<file path="config.mk">
export PLATFORM = asap7
export DESIGN_NAME = crossbar_mcast_sched
export DESIGN_NICKNAME = d
export VERILOG_FILES = /design/src/rtl/crossbar_mcast_sched_pkg.sv /design/src/rtl/crossbar_mcast_sched_rr_arbiter.sv /design/src/rtl/crossbar_mcast_sched.sv
export SDC_FILE = /design/constraint.sdc
export NUM_CORES = 1
export LEC_CHECK = 0
export ABC_CLOCK_PERIOD_IN_PS = 240
export BUFFER_PORTS_ARGS = -buffer_cell BUFx2_ASAP7_75t_R
export CORE_MARGIN = 1.2
export CORE_UTILIZATION = 50
export CORNER = TC
export DETAILED_ROUTE_END_ITERATION = 10
export PLACE_DENSITY = 0.86
export SLEW_MARGIN = 40
export SYNTH_ARGS = -nofsm -noshare
export SYNTH_HDL_FRONTEND = slang
export SYNTH_SLANG_ARGS = --single-unit
</file>
<file path="constraint.sdc">
# times in ps, capacitances in fF
create_clock -name clk -period 240 [get_ports clk]
set_input_delay 24 -clock clk [delete_from_list [all_inputs] [get_ports clk]]
set_output_delay 24 -clock clk [all_outputs]
set_load 3 [all_outputs]
</file>
<file path="src/rtl/crossbar_mcast_sched_pkg.sv">
// Shared types and the round-robin pointer increment used by the multicast crossbar scheduler.
package crossbar_pkg;

    localparam int MAX_PORTS = 16;
    localparam int IDX_W     = $clog2(MAX_PORTS);

    typedef logic [IDX_W-1:0]     port_idx_t;
    typedef logic [MAX_PORTS-1:0] port_mask_t;

    // Wrap by comparison so non-power-of-two port counts cycle correctly.
    function automatic port_idx_t rr_next(input port_idx_t idx, input int unsigned ports);
        if (32'(idx) + 32'd1 >= ports) begin
            return '0;
        end
        return idx + 1'b1;
    endfunction

endpackage

</file>
<file path="src/rtl/crossbar_mcast_sched_rr_arbiter.sv">
// Combinational round-robin arbiter: first request at or after ptr (mod N) wins.
module rr_arbiter
    import crossbar_pkg::*;
#(
    parameter int N = 4
) (
    input  logic [N-1:0] req,
    input  port_idx_t    ptr,
    output logic [N-1:0] gnt,
    output logic         any,
    output port_idx_t    idx
);

    int cand;

    always_comb begin
        gnt  = '0;
        any  = 1'b0;
        idx  = '0;
        cand = 0;
        for (int k = 0; k < N; k++) begin
            cand = int'(ptr) + k;
            if (cand >= N) begin
                cand = cand - N;
            end
            if (!any && req[cand]) begin
                any       = 1'b1;
                gnt[cand] = 1'b1;
                idx       = port_idx_t'(cand);
            end
        end
    end

endmodule

</file>
<file path="src/rtl/crossbar_mcast_sched.sv">
// Multicast crossbar scheduler: per-output round-robin grants with partial-delivery tracking.
// Define CROSSBAR_MCAST_ATOMIC_EN for all-or-nothing multicast with a single global pointer.
module crossbar_mcast_sched
    import crossbar_pkg::*;
#(
    parameter int PORTS = 4
) (
    input  logic             clk,
    input  logic             rst,
    input  logic [PORTS-1:0] valid_i,
    input  logic [PORTS-1:0] mask_i [PORTS],
    input  logic [PORTS-1:0] out_ready_i,
    output logic [PORTS-1:0] dest_o [PORTS],
    output logic [PORTS-1:0] out_valid_o,
    output logic [PORTS-1:0] done_o
);

    logic [PORTS-1:0] served_reg [PORTS];
    logic [PORTS-1:0] served_next [PORTS];
    logic [PORTS-1:0] pend [PORTS];
    logic [PORTS-1:0] dest [PORTS];
    logic [PORTS-1:0] dest_col [PORTS];
    logic [PORTS-1:0] out_valid;
    logic [PORTS-1:0] done;

    genvar gi, gj;

    generate
        for (gi = 0; gi < PORTS; gi++) begin : g_in
            assign pend[gi] = valid_i[gi] ? (mask_i[gi] & ~served_reg[gi]) : '0;
            assign done[gi] = valid_i[gi] & ((pend[gi] & ~dest[gi]) == '0);

            always_ff @(posedge clk) begin
                if (rst) begin
                    served_reg[gi] <= '0;
                end else begin
                    served_reg[gi] <= served_next[gi];
                end
            end

            for (gj = 0; gj < PORTS; gj++) begin : g_tr
                assign dest_col[gj][gi] = dest[gi][gj];
            end
        end

        for (gj = 0; gj < PORTS; gj++) begin : g_ov
            assign out_valid[gj] = |dest_col[gj];
        end
    endgenerate

`ifdef CROSSBAR_MCAST_ATOMIC_EN

    port_idx_t        gptr_reg;
    port_idx_t        gptr_next;
    port_idx_t        first_idx;
    logic             first_found;
    logic [PORTS-1:0] claimed;
    int               cand;

    // Scan inputs from gptr; an input wins only if its whole pending set is free and ready.
    always_comb begin
        claimed     = '0;
        first_found = 1'b0;
        first_idx   = '0;
        cand        = 0;
        for (int i = 0; i < PORTS; i++) begin
            dest[i] = '0;
        end
        for (int k = 0; k < PORTS; k++) begin
            cand = int'(gptr_reg) + k;
            if (cand >= PORTS) begin
                cand = cand - PORTS;
            end
            if ((pend[cand] != '0) && ((pend[cand] & ~out_ready_i) == '0) &&
                ((pend[cand] & claimed) == '0)) begin
                dest[cand] = pend[cand];
                claimed    = claimed | pend[cand];
                if (!first_found) begin
                    first_found = 1'b1;
                    first_idx   = port_idx_t'(cand);
                end
            end
        end
    end

    assign gptr_next = first_found ? rr_next(first_idx, PORTS) : gptr_reg;

    always_ff @(posedge clk) begin
        if (rst) begin
            gptr_reg <= '0;
        end else begin
            gptr_reg <= gptr_next;
        end
    end

    generate
        for (gi = 0; gi < PORTS; gi++) begin : g_srv
            assign served_next[gi] = '0;
        end
    endgenerate

`else

    logic [PORTS-1:0] col_req [PORTS];
    logic [PORTS-1:0] col_gnt [PORTS];
    logic [PORTS-1:0] col_any;
    port_idx_t        col_idx [PORTS];
    port_idx_t        ptr_reg [PORTS];
    port_idx_t        ptr_next [PORTS];

    generate
        for (gj = 0; gj < PORTS; gj++) begin : g_out
            for (gi = 0; gi < PORTS; gi++) begin : g_req
                assign col_req[gj][gi] = pend[gi][gj] & out_ready_i[gj];
                assign dest[gi][gj]    = col_gnt[gj][gi];
            end

            rr_arbiter #(
                .N (PORTS)
            ) u_arb (
                .req (col_req[gj]),
                .ptr (ptr_reg[gj]),
                .gnt (col_gnt[gj]),
                .any (col_any[gj]),
                .idx (col_idx[gj])
            );

            assign ptr_next[gj] = col_any[gj] ? rr_next(col_idx[gj], PORTS) : ptr_reg[gj];

            always_ff @(posedge clk) begin
                if (rst) begin
                    ptr_reg[gj] <= '0;
                end else begin
                    ptr_reg[gj] <= ptr_next[gj];
                end
            end
        end

        // A finished message clears its record so a replacement starts from scratch.
        for (gi = 0; gi < PORTS; gi++) begin : g_srv
            assign served_next[gi] = done[gi] ? '0 : (served_reg[gi] | dest[gi]);
        end
    endgenerate

`endif

    generate
        for (gi = 0; gi < PORTS; gi++) begin : g_dout
            assign dest_o[gi] = rst ? '0 : dest[gi];
        end
    endgenerate

    assign out_valid_o = rst ? '0 : out_valid;
    assign done_o      = rst ? '0 : done;

endmodule

</file>
### Word-level counts from Yosys, hierarchy flattened

Memories as Yosys holds them, arrays and structs flattened.
Cells that the tools add are included.

| cells by class | value |
|---|---|
| reduce and logical (&&, ||, !) cells | 48 |
| order comparisons | 52 |
| muxes and demuxes | 185 |
| bitwise gates (word level) | 60 |
| add/sub/neg operators | 36 |

Operators with widths:

| operator | count |
|---|---|
| $ge A32 B1 Y1 const B | 16 |
| $lt A32 B4 Y1 const B | 16 |
| $mux W32 | 16 |
| $ge A32 B4 Y1 const B | 12 |
| $sub A32 B4 Y32 const B | 12 |
| $mux W4 | 66 |
| $mux W1 | 71 |
| $or A4 B4 Y4 | 16 |
| $add A4 B1 Y5 const B | 8 |
| $add A4 B2 Y5 const B | 8 |
| $and A4 B4 Y4 | 8 |
| $bmux W1 S2 | 16 |
| $demux W1 S2 | 16 |
| $not A4 Y4 | 8 |
| $logic_and A1 B1 Y1 | 28 |
| $and A1 B1 Y1 | 20 |
| $ge A5 B3 Y1 const B | 4 |
| $sub A4 B3 Y5 const B | 4 |
| $add A4 B1 Y4 const B | 4 |
| $ge A4 B3 Y1 const B | 4 |
| $logic_not A4 Y1 | 4 |
| $reduce_or A4 Y1 | 4 |
| $logic_not A1 Y1 | 12 |
| $or A1 B1 Y1 | 8 |

| storage, ports and cells | value |
|---|---|
| logic and storage cells | 383 |
| bits in registers | 0 |
| memories | 2 |
| input port bits | 26 |
| output and inout bits | 24 |
| bits in writable memories | 32 |

Memory list:

| name | depth | bits a word | read ports | clocked after memory_dff | wr ports | RTL line | source |
|---|---|---|---|---|---|---|---|
| ptr_reg | 4 | 4 | 4 | 0 | 4 | crossbar_mcast_sched.sv:108 | `port_idx_t ptr_reg [PORTS];` |
| served_reg | 4 | 4 | 4 | 0 | 4 | crossbar_mcast_sched.sv:18 | `logic [PORTS-1:0] served_reg [PORTS];` |

### Longest topological paths before layout

Gate-level depths: netlist of the first run.
An unclocked memory read counts as a cell.

| depth | value |
|---|---|
| word-level depth | 24 |
| gate-level depth with buffers | 7 |
| depth with buffers taken out | 5 |

### Cells and area by module

Synthesis of the first run repeated with hierarchy kept, for this count alone.

| second synthesis, totals | value |
|---|---|
| cells, all modules | 555 |
| area total of the unflattened synthesis | 58.903 µm² |

By module, submodules not included:

| module | seq. area each (µm²) | instances | area each (µm²) | cells an instance |
|---|---|---|---|---|
| rr_arbiter at g_out[1].u_arb ... | 0.000 | 3 | 8.763 | 89 |
| crossbar_mcast_sched | 6.998 | 1 | 24.232 | 203 |
| rr_arbiter at g_out[0].u_arb | 0.000 | 1 | 8.384 | 85 |

### Least setup slack after synthesis of the first run

OpenSTA, ideal clock, no wires.

| timing | value |
|---|---|
| kind | flip-flop to output port |
| from | memory ptr_reg[2][1] (netlist name) |
| to | output done_o[1] |
| cell stages (with the launch flop) | 6 |
| buffers on the path | 0 |
| path slack | -25.6 ps |
| required time | 216.0 ps |
| arrival time | 241.6 ps |
| cells stage by stage | DFFHQNx1 > INVx1 > AO21x1 > AO221x1 > AO32x2 > NOR3x1 |

RTL lines:

| item | RTL line | source |
|---|---|---|
| start, declared | crossbar_mcast_sched.sv:108 |  |
| end, declared | crossbar_mcast_sched.sv:15 | `output logic [PORTS-1:0] done_o` |

==> implementation parameters, run 1 <==
Parameter                              Value

Outcome
  Status    finished with violations
  Violated checks    setup timing

Floorplanning
  Die Footprint    ~110 um^2
  Number of I/O pins    50
  Overall die height    approximately 10 um
  Cell row count    29
  Core region area    around 63 um^2
  Die width    between 10 and 15 um
  Initial standard-cell utilization of the core    a little over half

Synthesis
  Number of unique standard cell types used by synthesis    32
  Synth Flop Type    DFFHQNx1
  Synth Warn #    1
  Fraction of registers with async set or reset after synthesis    0%
  XOR/XNOR Fraction of Synth Area    0%
  Register area share after synthesis    around a fifth
  Largest family of logic cells by synthesized area    simple AND/OR/NAND/NOR gates
  Synthesized-area fraction occupied by ao, oa, aoi and oai cells    between 30 and 40%
  Count of state elements after synthesis    24
  Gate count of the mapped netlist    roughly 280
  Synthesized area per cell    0.118 um^2
  Adder-cell share of the synthesized area    0%
  Simple-gate area share of the yosys netlist    between 30% and 40%
  Netlist Area Pre-Place    between 30 and 40 um^2
  Net count of the mapped netlist    303

Drt
  Number of DRC violations after detailed-routing iteration 0    110
  Antenna Nets Post-Route    0
  Number of DRC violations after detailed routing    0
  Overall routed net length    993 um
  Number of vias per cell after detailed routing    between 7 and 8
  Detailed-router iteration count before antenna repair    6
  Routed wire per std cell    between 2 and 2.5 um
  Via count of the routed design    3446

Power
  Total power draw    423 uW
  Leak    roughly 55 nW
  Power density over the cells    roughly 8600 mW/mm^2
  Largest voltage drop on the vdd net    2.73 mV

STA
  Final setup fails    44
  Share of the cycle needed by the critical path after routing    139%
  Achievable frequency    2.99 GHz
  Fin Hold WS    around 21 ps
  Worst-margin pin slew    88.5 ps
  Post-route clock skew    around 7.7 ps
  Final critical delay including setup and external delays    around 330 ps
  Max transition margin    between 70 and 80%
  Setup repair after global routing missed its margin    yes
  Worst-case setup margin in the final layout    -94.5 ps
  Fin. Hold Viols    0
  Number of max-slew violations in the final report    0

Placement
  Half-perimeter wire length after placement    approximately 700 um
  Quantity of I/O buffers inserted on ports    49
  Last weighted congestion value of the routability-driven placer    roughly 0.65
  Worst setup slack before clock tree synthesis    -39.9 ps
  Number of placed instances, taps included    between 400 and 500

GRT
  Total routing resource utilization after global routing    between 10% and 20%
  Total congestion overflow after global routing    0
  Global routing M2 resource utilization    a little over a fifth
  Vias in the first global route    3284
  Grt M4 use    between 2 and 3%
  Maximum number of pins on one net before global-route repair    29
  Grt M3 use    a little under a quarter
  Global-route layer with the greatest usage    M3
  Wire length of the first global-routing pass    approximately 1.5 mm

Worst setup path
  Largest fanout of any net on the critical path    7
  Minimum setup slack among reg-to-reg paths    -45 ps
  Reg-to-Reg End    served_reg[3][1]
  Data required time of the critical path    roughly 220 ps
  Worst setup SP type    register
  Critical path type    register to primary output
  Sort of element at the end of the critical path    primary output
  Critical Path AT    between 300 and 400 ps
  Worst r2r src    served_reg[0][0]
  Depth of the worst register-to-register path    8

Worst hold path
  Cell depth of the worst min-delay path    4
  Hold-critical path endpoint    served_reg[3][2]
  Kind of path behind the tightest hold check    input port to register
  Launch point of the worst hold path    rst

Clocking
  Maximum level of the CTS H-tree    1
  Total CTS buffers    3
  Buffer type at the clock tree root    BUFx2
  Number of buffers inserted by hold repair at cts    0
  TritonCTS clock tree    done
  Max clock buf depth    2
  Clock sinks    24
  Clock latency of the later-clocked register in the worst-skew pair    57 ps
  Clock slew seen by the registers of the worst setup and hold paths    51 ps

Cells and area
  Number of flip-flops in the largest register    16
  Most frequent cells in the layout    BUFx3, BUFx2, NAND2x1
  End-of-flow core utilization    between 70% and 80%
  Commonest non-fill, non-tap cell in the layout    BUFx3
  Post-layout instance count excluding filler cells    between 400 and 500
  Final #Nets    457
  Layout cell share with drive strength beyond 1    a little over three fifths
  Antenna fix cells    0
  Layout-stage area growth over the synthesis result    49.8%

Job
  Number of violations of the max-capacitance limit    0
[cell usage after synthesis (2+ instances only)]
library cell,count,area [um^2]
BUFx3,3,0.262
OA31x2,4,0.875
NOR3x1,3,0.481
AND4x1,7,0.714
AOI22x1,8,1.17
NOR2x1,18,1.57
NAND2x1,26,2.27
OAI22x1,8,1.17
INVx1,17,0.744
AO21x1,10,0.875
AO221x2,3,0.481
AND3x1,15,1.31
AND2x2,27,2.36
BUFx4f,3,0.350
AO32x1,5,0.583
OA211x2,13,1.52
OR2x2,4,0.350
AND5x1,4,0.467
INVx2,3,0.175
AO22x1,2,0.262
BUFx2,7,0.510
OAI21x1,8,0.933
AO221x1,5,0.729
OR3x1,7,0.612
OA21x2,21,2.14
DFFHQNx1,24,7.00
AND4x2,9,1.05
OR4x1,2,0.204
NAND3x1,4,0.642
BUFx6f,5,0.729
[layer usage]
| metal | wire length [um] | vias to the layer above |
|---|---|---|
| M5 | 34 | 2 |
| M6 | 0 | 0 |
| M7 | 0 | - |
| M3 | 507 | 292 |
| M2 | 330 | 1787 |
| M4 | 122 | 36 |
| M1 | - | 1329 |
[stage by stage]
step           setup TNS, ps  area (um^2)
2_1_floorplan           -223         33.0
3_3_place_gp            -689         43.7
3_5_place_dp            -782         43.7
4_1_cts                -1950         48.1
5_1_grt                -2571         49.1
6_report               -2231         49.1
[worst max path at each step]
stage                 to  slack [ps]  cells after the start        startpoint
2_1_floorplan  done_o[3]         -21                      5     ptr_reg[3][1]
3_3_place_gp   done_o[1]         -33                      6  served_reg[0][0]
3_5_place_dp   done_o[1]         -40                      6  served_reg[0][0]
4_1_cts        done_o[2]         -89                      7  served_reg[2][0]
5_1_grt        done_o[1]        -104                      6  served_reg[2][0]
6_report       done_o[2]         -94                      7  served_reg[2][0]
[cell families after synthesis]
kind of cell | Yosys count
buffers and inverters | 38
AND/OR/NAND/NOR | 127
AO/OA/AOI/OAI | 88
flip-flops | 24
[critical path: stages, from the launching register on]
cell	delay, ps
DFFHQNx1	65
AND4x2	51
BUFx3	26
AND2x4	19
AOI22x1	13
AO221x1	37
NOR3x1	17
BUFx3	25
[report_power, final]
part | internal (mW) | switching [mW] | total, mW
logic | 0.124 | 0.101 | 0.225
clock network | 0.0148 | 0.0422 | 0.0571
registers | 0.133 | 0.00851 | 0.141
[cell type report]
type,count,area [um^2]
flip-flops and latches,24,7.00
well taps,58,1.69
repair buffers,167,15.6
clock inverters,1,0.0729
inverters,20,1.01
clock buffers,3,0.219
multi-input cells,215,23.6
fillers,278,13.9
[repair_timing]
action                                 4_1_cts  5_1_grt
pin swaps                                   41       20
setup buffers                               32       13
setup endpoints to repair                   43       44
gates resized for setup                     47       11
endpoints found under the hold margin        0        0
cloned                                       0        0
Note: power is estimated with default switching activity, not from simulation.
==> inputs of run 2 (changes only) <==
CORE_UTILIZATION = 40   (was 50)
PLACE_DENSITY = 0.74   (was 0.86)
==> implementation parameters, run 2 (same netlist as run 1, synthesis figures left out) <==
Parameter                              Value

Power
  P_int    271 uW (-0.18%)
  Comb pwr share    53.7% (+0.5 points)
  Largest voltage drop on the vdd net    2.38 mV (-13%)
  Share of power burned in registers    34.1% (+0.7 points)
  Leak    55.7 nW (+1.3%)
  Power spent charging and discharging nets    143 uW (-5.2%)
  Net switching share of the total power    34.6% (-1.2 points)
  Clk pwr share    12.2% (-1.3 points)
  Power density over the cells    8410 mW/mm^2 (-2.3%)

Worst setup path
  Critical Path AT    306 ps (-4 ps)
  Worst stage delay on the critical path    64 ps (-2 ps)
  First element of the critical path    served_reg[2][0]
  Critical path type    register to primary output
  Data required time of the critical path    216 ps (about the same)
  CP max-delay cell    DFFHQNx1
  Worst setup SP type    register
  Cell chain of the critical path    AND4x2, BUFx6f, OAI22x1, AOI22x1, AO221x1, NOR3x1, BUFx3
  Largest fanout of any net on the critical path    7 (unchanged)
  Sort of element at the end of the critical path    primary output
  Minimum setup slack among reg-to-reg paths    -41 ps (+3 ps)
  Worst r2r src    served_reg[2][1]

Cells and area
  Number of flip-flops in the largest register    16 (unchanged)
  Count of fill cells added during filler insertion    406 (+46%)
  Sequential standard cell area    7.00 um^2 (unchanged)
  Layout-stage area growth over the synthesis result    50.4%
  Final #Nets    460 (+0.66%)
  Total area of multi-input combinational cells    23.2 um^2 (-1.4%)
  Most frequent cells in the layout    BUFx3, BUFx2, NAND2x1, AND2x2, BUFx6f
  End-of-flow core utilization    63.7% (-14 points)
  Antenna fix cells    0 (unchanged)
  Commonest non-fill, non-tap cell in the layout    BUFx3
  Layout cell share with drive strength beyond 1    62.3% (-0.29 points)

Floorplanning
  Die Footprint    131 um^2 (+19%)
  Initial standard-cell utilization of the core    42.3% (-9.7 points)
  Die width    11.5 um (+9.1%)
  Cell row count    32 (+10%)
  Core region area    77.4 um^2 (+23%)
  Number of I/O pins    50 (unchanged)
  Overall die height    11.5 um (+9.1%)

Clocking
  Max clock buf depth    2 (unchanged)
  Number of buffers inserted by hold repair at cts    0 (unchanged)
  Clock sinks    24 (unchanged)
  TritonCTS clock tree    done
  Clock slew seen by the registers of the worst setup and hold paths    42 ps (-9 ps)
  Buffer type at the clock tree root    BUFx2
  Maximum level of the CTS H-tree    1 (unchanged)
  Total CTS buffers    3 (unchanged)
  Clock latency of the later-clocked register in the worst-skew pair    51 ps (-6 ps)

GRT
  Wire length of the first global-routing pass    1.49 mm (-0.47%)
  Total congestion overflow after global routing    0 (unchanged)
  Vias in the first global route    3182 (-3.1%)
  Total routing resource utilization after global routing    8.36% (-2.1 points)
  Maximum number of pins on one net before global-route repair    29 (unchanged)

Drt
  Number of vias per cell after detailed routing    6.72 (-4.8%)
  Number of DRC violations after detailed routing    0 (unchanged)
  Via count of the routed design    3333 (-3.3%)
  Detailed-router iteration count before antenna repair    4 (-2)
  Routed wire per std cell    1.84 um (-9.7%)
  Number of DRC violations after detailed-routing iteration 0    92 (-16%)
  Overall routed net length    911 um (-8.3%)
  Antenna Nets Post-Route    0 (unchanged)

Worst hold path
  Launch point of the worst hold path    rst
  Kind of path behind the tightest hold check    input port to register

Placement
  Half-perimeter wire length after placement    698 um (-0.37%)
  Last weighted congestion value of the routability-driven placer    0.595 (-8.8%)
  Quantity of I/O buffers inserted on ports    49 (unchanged)

STA
  Share of the cycle needed by the critical path after routing    138% (-1.7 points)
  Achievable frequency    3.03 GHz (+1.2%)
  Number of max-slew violations in the final report    0 (unchanged)
  Final setup fails    44 (unchanged)
  Worst-margin pin slew    91.1 ps (+2.62 ps)
  Worst-case setup margin in the final layout    -90.4 ps (+4.10 ps)
  Setup repair after global routing missed its margin    yes
  Post-route clock skew    4.79 ps (-2.88 ps)
  Sum of negative setup slack    -1966 ps (+265 ps)
  Final critical delay including setup and external delays    330 ps (-4.10 ps)
  Fin. Hold Viols    0 (unchanged)
  Max transition margin    71.5% (-0.82 points)

Outcome
  Violated checks    setup timing
  Status    finished with violations

Job
  Number of violations of the max-capacitance limit    0 (unchanged)
run 2: cell count changes in the layout (fill, tap and decap cells not counted), moves of 2 or more:
| cell | delta |
|---|---|
| BUFx6f | +3 |
| INVx1 | +2 |
| INVx2 | -2 |
| AND5x2 | -2 |
| AND5x1 | +2 |
run 2: cell type report:
type	instances	area share, %
flip-flops and latches	24	14.2
multi-input cells	215	47.1
repair buffers	170	32.5
clock buffers	3	0.444
well taps	64	3.78
inverters	20	1.98
run 2: worst max-delay path, delay by kind of cell, from the launching register on:
| kind | cells | cell delay, ps |
|---|---|---|
| buffers and inverters | 2 | 50 |
| flip-flops | 1 | 64 |
| AND/OR/NAND/NOR | 2 | 63 |
| AO/OA/AOI/OAI | 3 | 76 |
run 2: power groups by stage:
stage | clock network (mW) | logic, mW | registers [mW]
floorplan | 0 | 0.121 | 0.148
global placement | 0 | 0.188 | 0.147
detailed placement | 0 | 0.190 | 0.147
CTS | 0.0496 | 0.213 | 0.142
global route | 0.0525 | 0.232 | 0.142
finish | 0.0505 | 0.223 | 0.142
run 2: routing by layer:
layer / track usage (%) / wire (um) / vias to the layer above
M4: 2.36 / 99 / 23
M3: 17.4 / 447 / 210
M5: 1.70 / 25 / 0
M6: 0 / 0 / 0
M7: 0 / 0 / -
M2: 18.8 / 339 / 1766
M1: - / - / 1334
run 2: through the flow:
stage | cell area (um^2) | std cells | setup WS [ps] | hold slack [ps] | power [mW]
3_5_place_dp | 44.1 | 454 | -35.9 | 72.9 | 0.337
2_1_floorplan | 33.0 | 277 | -20.7 | 61.9 | 0.269
5_1_grt | 49.3 | 496 | -99.3 | 32.3 | 0.426
6_report | 49.3 | 496 | -90.4 | 30.9 | 0.415
3_3_place_gp | 44.1 | 454 | -34.0 | 72.6 | 0.336
4_1_cts | 48.3 | 487 | -89.1 | 29.7 | 0.405
run 2: timing repair:
item                       CTS  global route
resized for setup           44             9
setup endpoints to repair   44            44
pin swaps                   50            28
gates cloned                 0             0
setup buffers               30            18
run 2: path summary, 6_finish.rpt:
check	end	cells after the start
setup / recovery	done_o[0]	7
setup reg to reg	ptr_reg[1][1]	10
hold / removal	served_reg[3][0]	4
hold reg to reg	served_reg[3][2]	3
==> inputs of run 3 (changes only) <==
CTS_BUF_LIST = BUFx4_ASAP7_75t_R BUFx8_ASAP7_75t_R   (was not set)
==> implementation parameters, run 3 (same netlist as run 1, synthesis figures left out) <==
Parameter                              Value

Worst setup path
  Data required time of the critical path    216 ps (about the same)
  Critical path type    register to primary output
  Critical Path AT    306 ps (about the same)
  Depth of the worst register-to-register path    10 (unchanged)
  Worst setup SP type    register
  Largest fanout of any net on the critical path    5 (-2)
  Sort of element at the end of the critical path    primary output

Floorplanning
  Die Footprint    131 um^2 (unchanged)
  Initial standard-cell utilization of the core    42.3% (unchanged)
  Core region area    77.4 um^2 (unchanged)
  Number of I/O pins    50 (unchanged)
  Cell row count    32 (unchanged)
  Die width    11.5 um (unchanged)
  Overall die height    11.5 um (unchanged)

STA
  Sum of negative setup slack    -1910 ps (+56.0 ps)
  Worst-case setup margin in the final layout    -89.7 ps (+0.697 ps)
  Fin Hold WS    31.5 ps (+0.576 ps)
  Final critical delay including setup and external delays    330 ps (-0.697 ps)
  Worst-margin pin slew    91.1 ps (-0.0419 ps)
  Final setup fails    44 (unchanged)
  Setup repair after global routing missed its margin    yes
  Achievable frequency    3.03 GHz (+0.21%)
  Max transition margin    71.5% (about the same)
  Fin. Hold Viols    0 (unchanged)
  Post-route clock skew    3.07 ps (-1.71 ps)
  Number of max-slew violations in the final report    0 (unchanged)
  Share of the cycle needed by the critical path after routing    137% (-0.29 points)

Placement
  Half-perimeter wire length after placement    698 um (unchanged)
  Worst setup slack before clock tree synthesis    -35.9 ps (unchanged)
  Number of placed instances, taps included    454 (unchanged)
  Quantity of I/O buffers inserted on ports    49 (unchanged)
  Last weighted congestion value of the routability-driven placer    0.595 (unchanged)
  Placed instance area    44.1 um^2 (unchanged)

Cells and area
  Number of flip-flops in the largest register    16 (unchanged)
  Final #Nets    460 (unchanged)
  Most frequent cells in the layout    BUFx3, NAND2x1, AND2x2, BUFx6f, BUFx2
  Commonest non-fill, non-tap cell in the layout    BUFx3
  Antenna fix cells    0 (unchanged)
  End-of-flow core utilization    63.8% (+0.11 points)
  Non-Filler Cell Area, Final    49.4 um^2 (+0.18%)
  Layout-stage area growth over the synthesis result    50.6%
  Layout cell share with drive strength beyond 1    62.3% (unchanged)
  Post-layout instance count excluding filler cells    496 (unchanged)

Drt
  Detailed-router iteration count before antenna repair    4 (unchanged)
  Total length of routed M4 wires    106 um (+7.1%)
  Via count of the routed design    3309 (-0.72%)
  M2 Wirelength    334 um (-1.5%)
  Overall routed net length    913 um (+0.22%)
  Number of vias per cell after detailed routing    6.67 (-0.72%)
  Number of DRC violations after detailed routing    0 (unchanged)
  Antenna Nets Post-Route    0 (unchanged)
  Detailed-routed wire length on M3    446 um (-0.22%)
  Routed wire per std cell    1.84 um (+0.22%)
  Number of DRC violations after detailed-routing iteration 0    130 (+41%)

Outcome
  Violated checks    setup timing
  Status    finished with violations

Power
  Clk pwr share    14.2% (+2.0 points)
  Share of power burned in registers    33.4% (-0.7 points)
  Largest voltage drop on the vdd net    2.56 mV (+7.4%)
  Net switching share of the total power    33.7% (-0.87 points)
  Power density over the cells    8600 mW/mm^2 (+2.2%)
  Leak    55.9 nW (+0.27%)
  Total power draw    425 uW (+2.4%)
  P_int    281 uW (+3.8%)
  Comb pwr share    52.4% (-1.3 points)
  Power spent charging and discharging nets    143 uW (-0.16%)

Clocking
  Buffer type at the clock tree root    BUFx4
  Clock latency of the later-clocked register in the worst-skew pair    55 ps (+4 ps)
  Total CTS buffers    3 (unchanged)
  Clock slew seen by the registers of the worst setup and hold paths    26 ps (-16 ps)
  TritonCTS clock tree    done
  Clock sinks    24 (unchanged)
  Max clock buf depth    2 (unchanged)
  Maximum level of the CTS H-tree    1 (unchanged)

GRT
  Wire length of the first global-routing pass    1.49 mm (unchanged)
  Total congestion overflow after global routing    0 (unchanged)
  Total routing resource utilization after global routing    8.37% (about the same)
  Vias in the first global route    3183 (+0.031%)
  Maximum number of pins on one net before global-route repair    29 (unchanged)

Worst hold path
  Kind of path behind the tightest hold check    input port to register
  Cell depth of the worst min-delay path    4 (unchanged)

Job
  Number of violations of the max-capacitance limit    0 (unchanged)
## run 3: changes by cell type in the layout (fill, tap and decap cells not counted)
cell	before	now
BUFx2	28	25
BUFx4	0	3
## run 3: per-layer routing
layer	share of wire [%]	global-route usage, %	up-vias
M7	0	0	-
M2	37	18.8	1737
M1	-	-	1334
M3	49	17.3	215
M6	0	0	0
M4	12	2.36	23
M5	2.8	1.76	0
## run 3: final cells by class
type	count	area [um^2]
Fill cell	403	28.1
Multi-Input combinational cell	215	23.2
Timing Repair Buffer	170	16.0
Sequential cell	24	7.00
Tap cell	64	1.87
Inverter	20	0.977
Clock buffer	3	0.306
## run 3: critical path: stages (launching register included)
cell and delay, ps:
DFFHQNx1 62, AND4x2 48, OR2x2 26, AO221x1 31
AO32x2 38, NOR3x1 18, BUFx3 26
## run 3: final timing paths
| kind | from | to | slack (ps) |
|---|---|---|---|
| max | served_reg[0][3] | done_o[1] | -90 |
| min | rst | served_reg[3][0] | 32 |
| max reg2reg | served_reg[2][1] | ptr_reg[1][1] | -38 |
| min reg2reg | served_reg[3][2] | served_reg[3][2] | 82 |
## run 3: power by group through the flow
stage	registers [mW]	clock network, mW	logic, mW
5_1_grt	0.143	0.0624	0.232
4_1_cts	0.142	0.0595	0.213
2_1_floorplan	0.148	0	0.121
6_report	0.142	0.0602	0.223
3_5_place_dp	0.147	0	0.190
3_3_place_gp	0.147	0	0.188
## run 3: timing repair
action,4_1_cts,5_1_grt
setup endpoints to repair,44,44
endpoints found under the hold margin,0,0
setup buffers,30,18
gates resized for setup,44,9
pin swaps,51,28
hold buffers,0,0
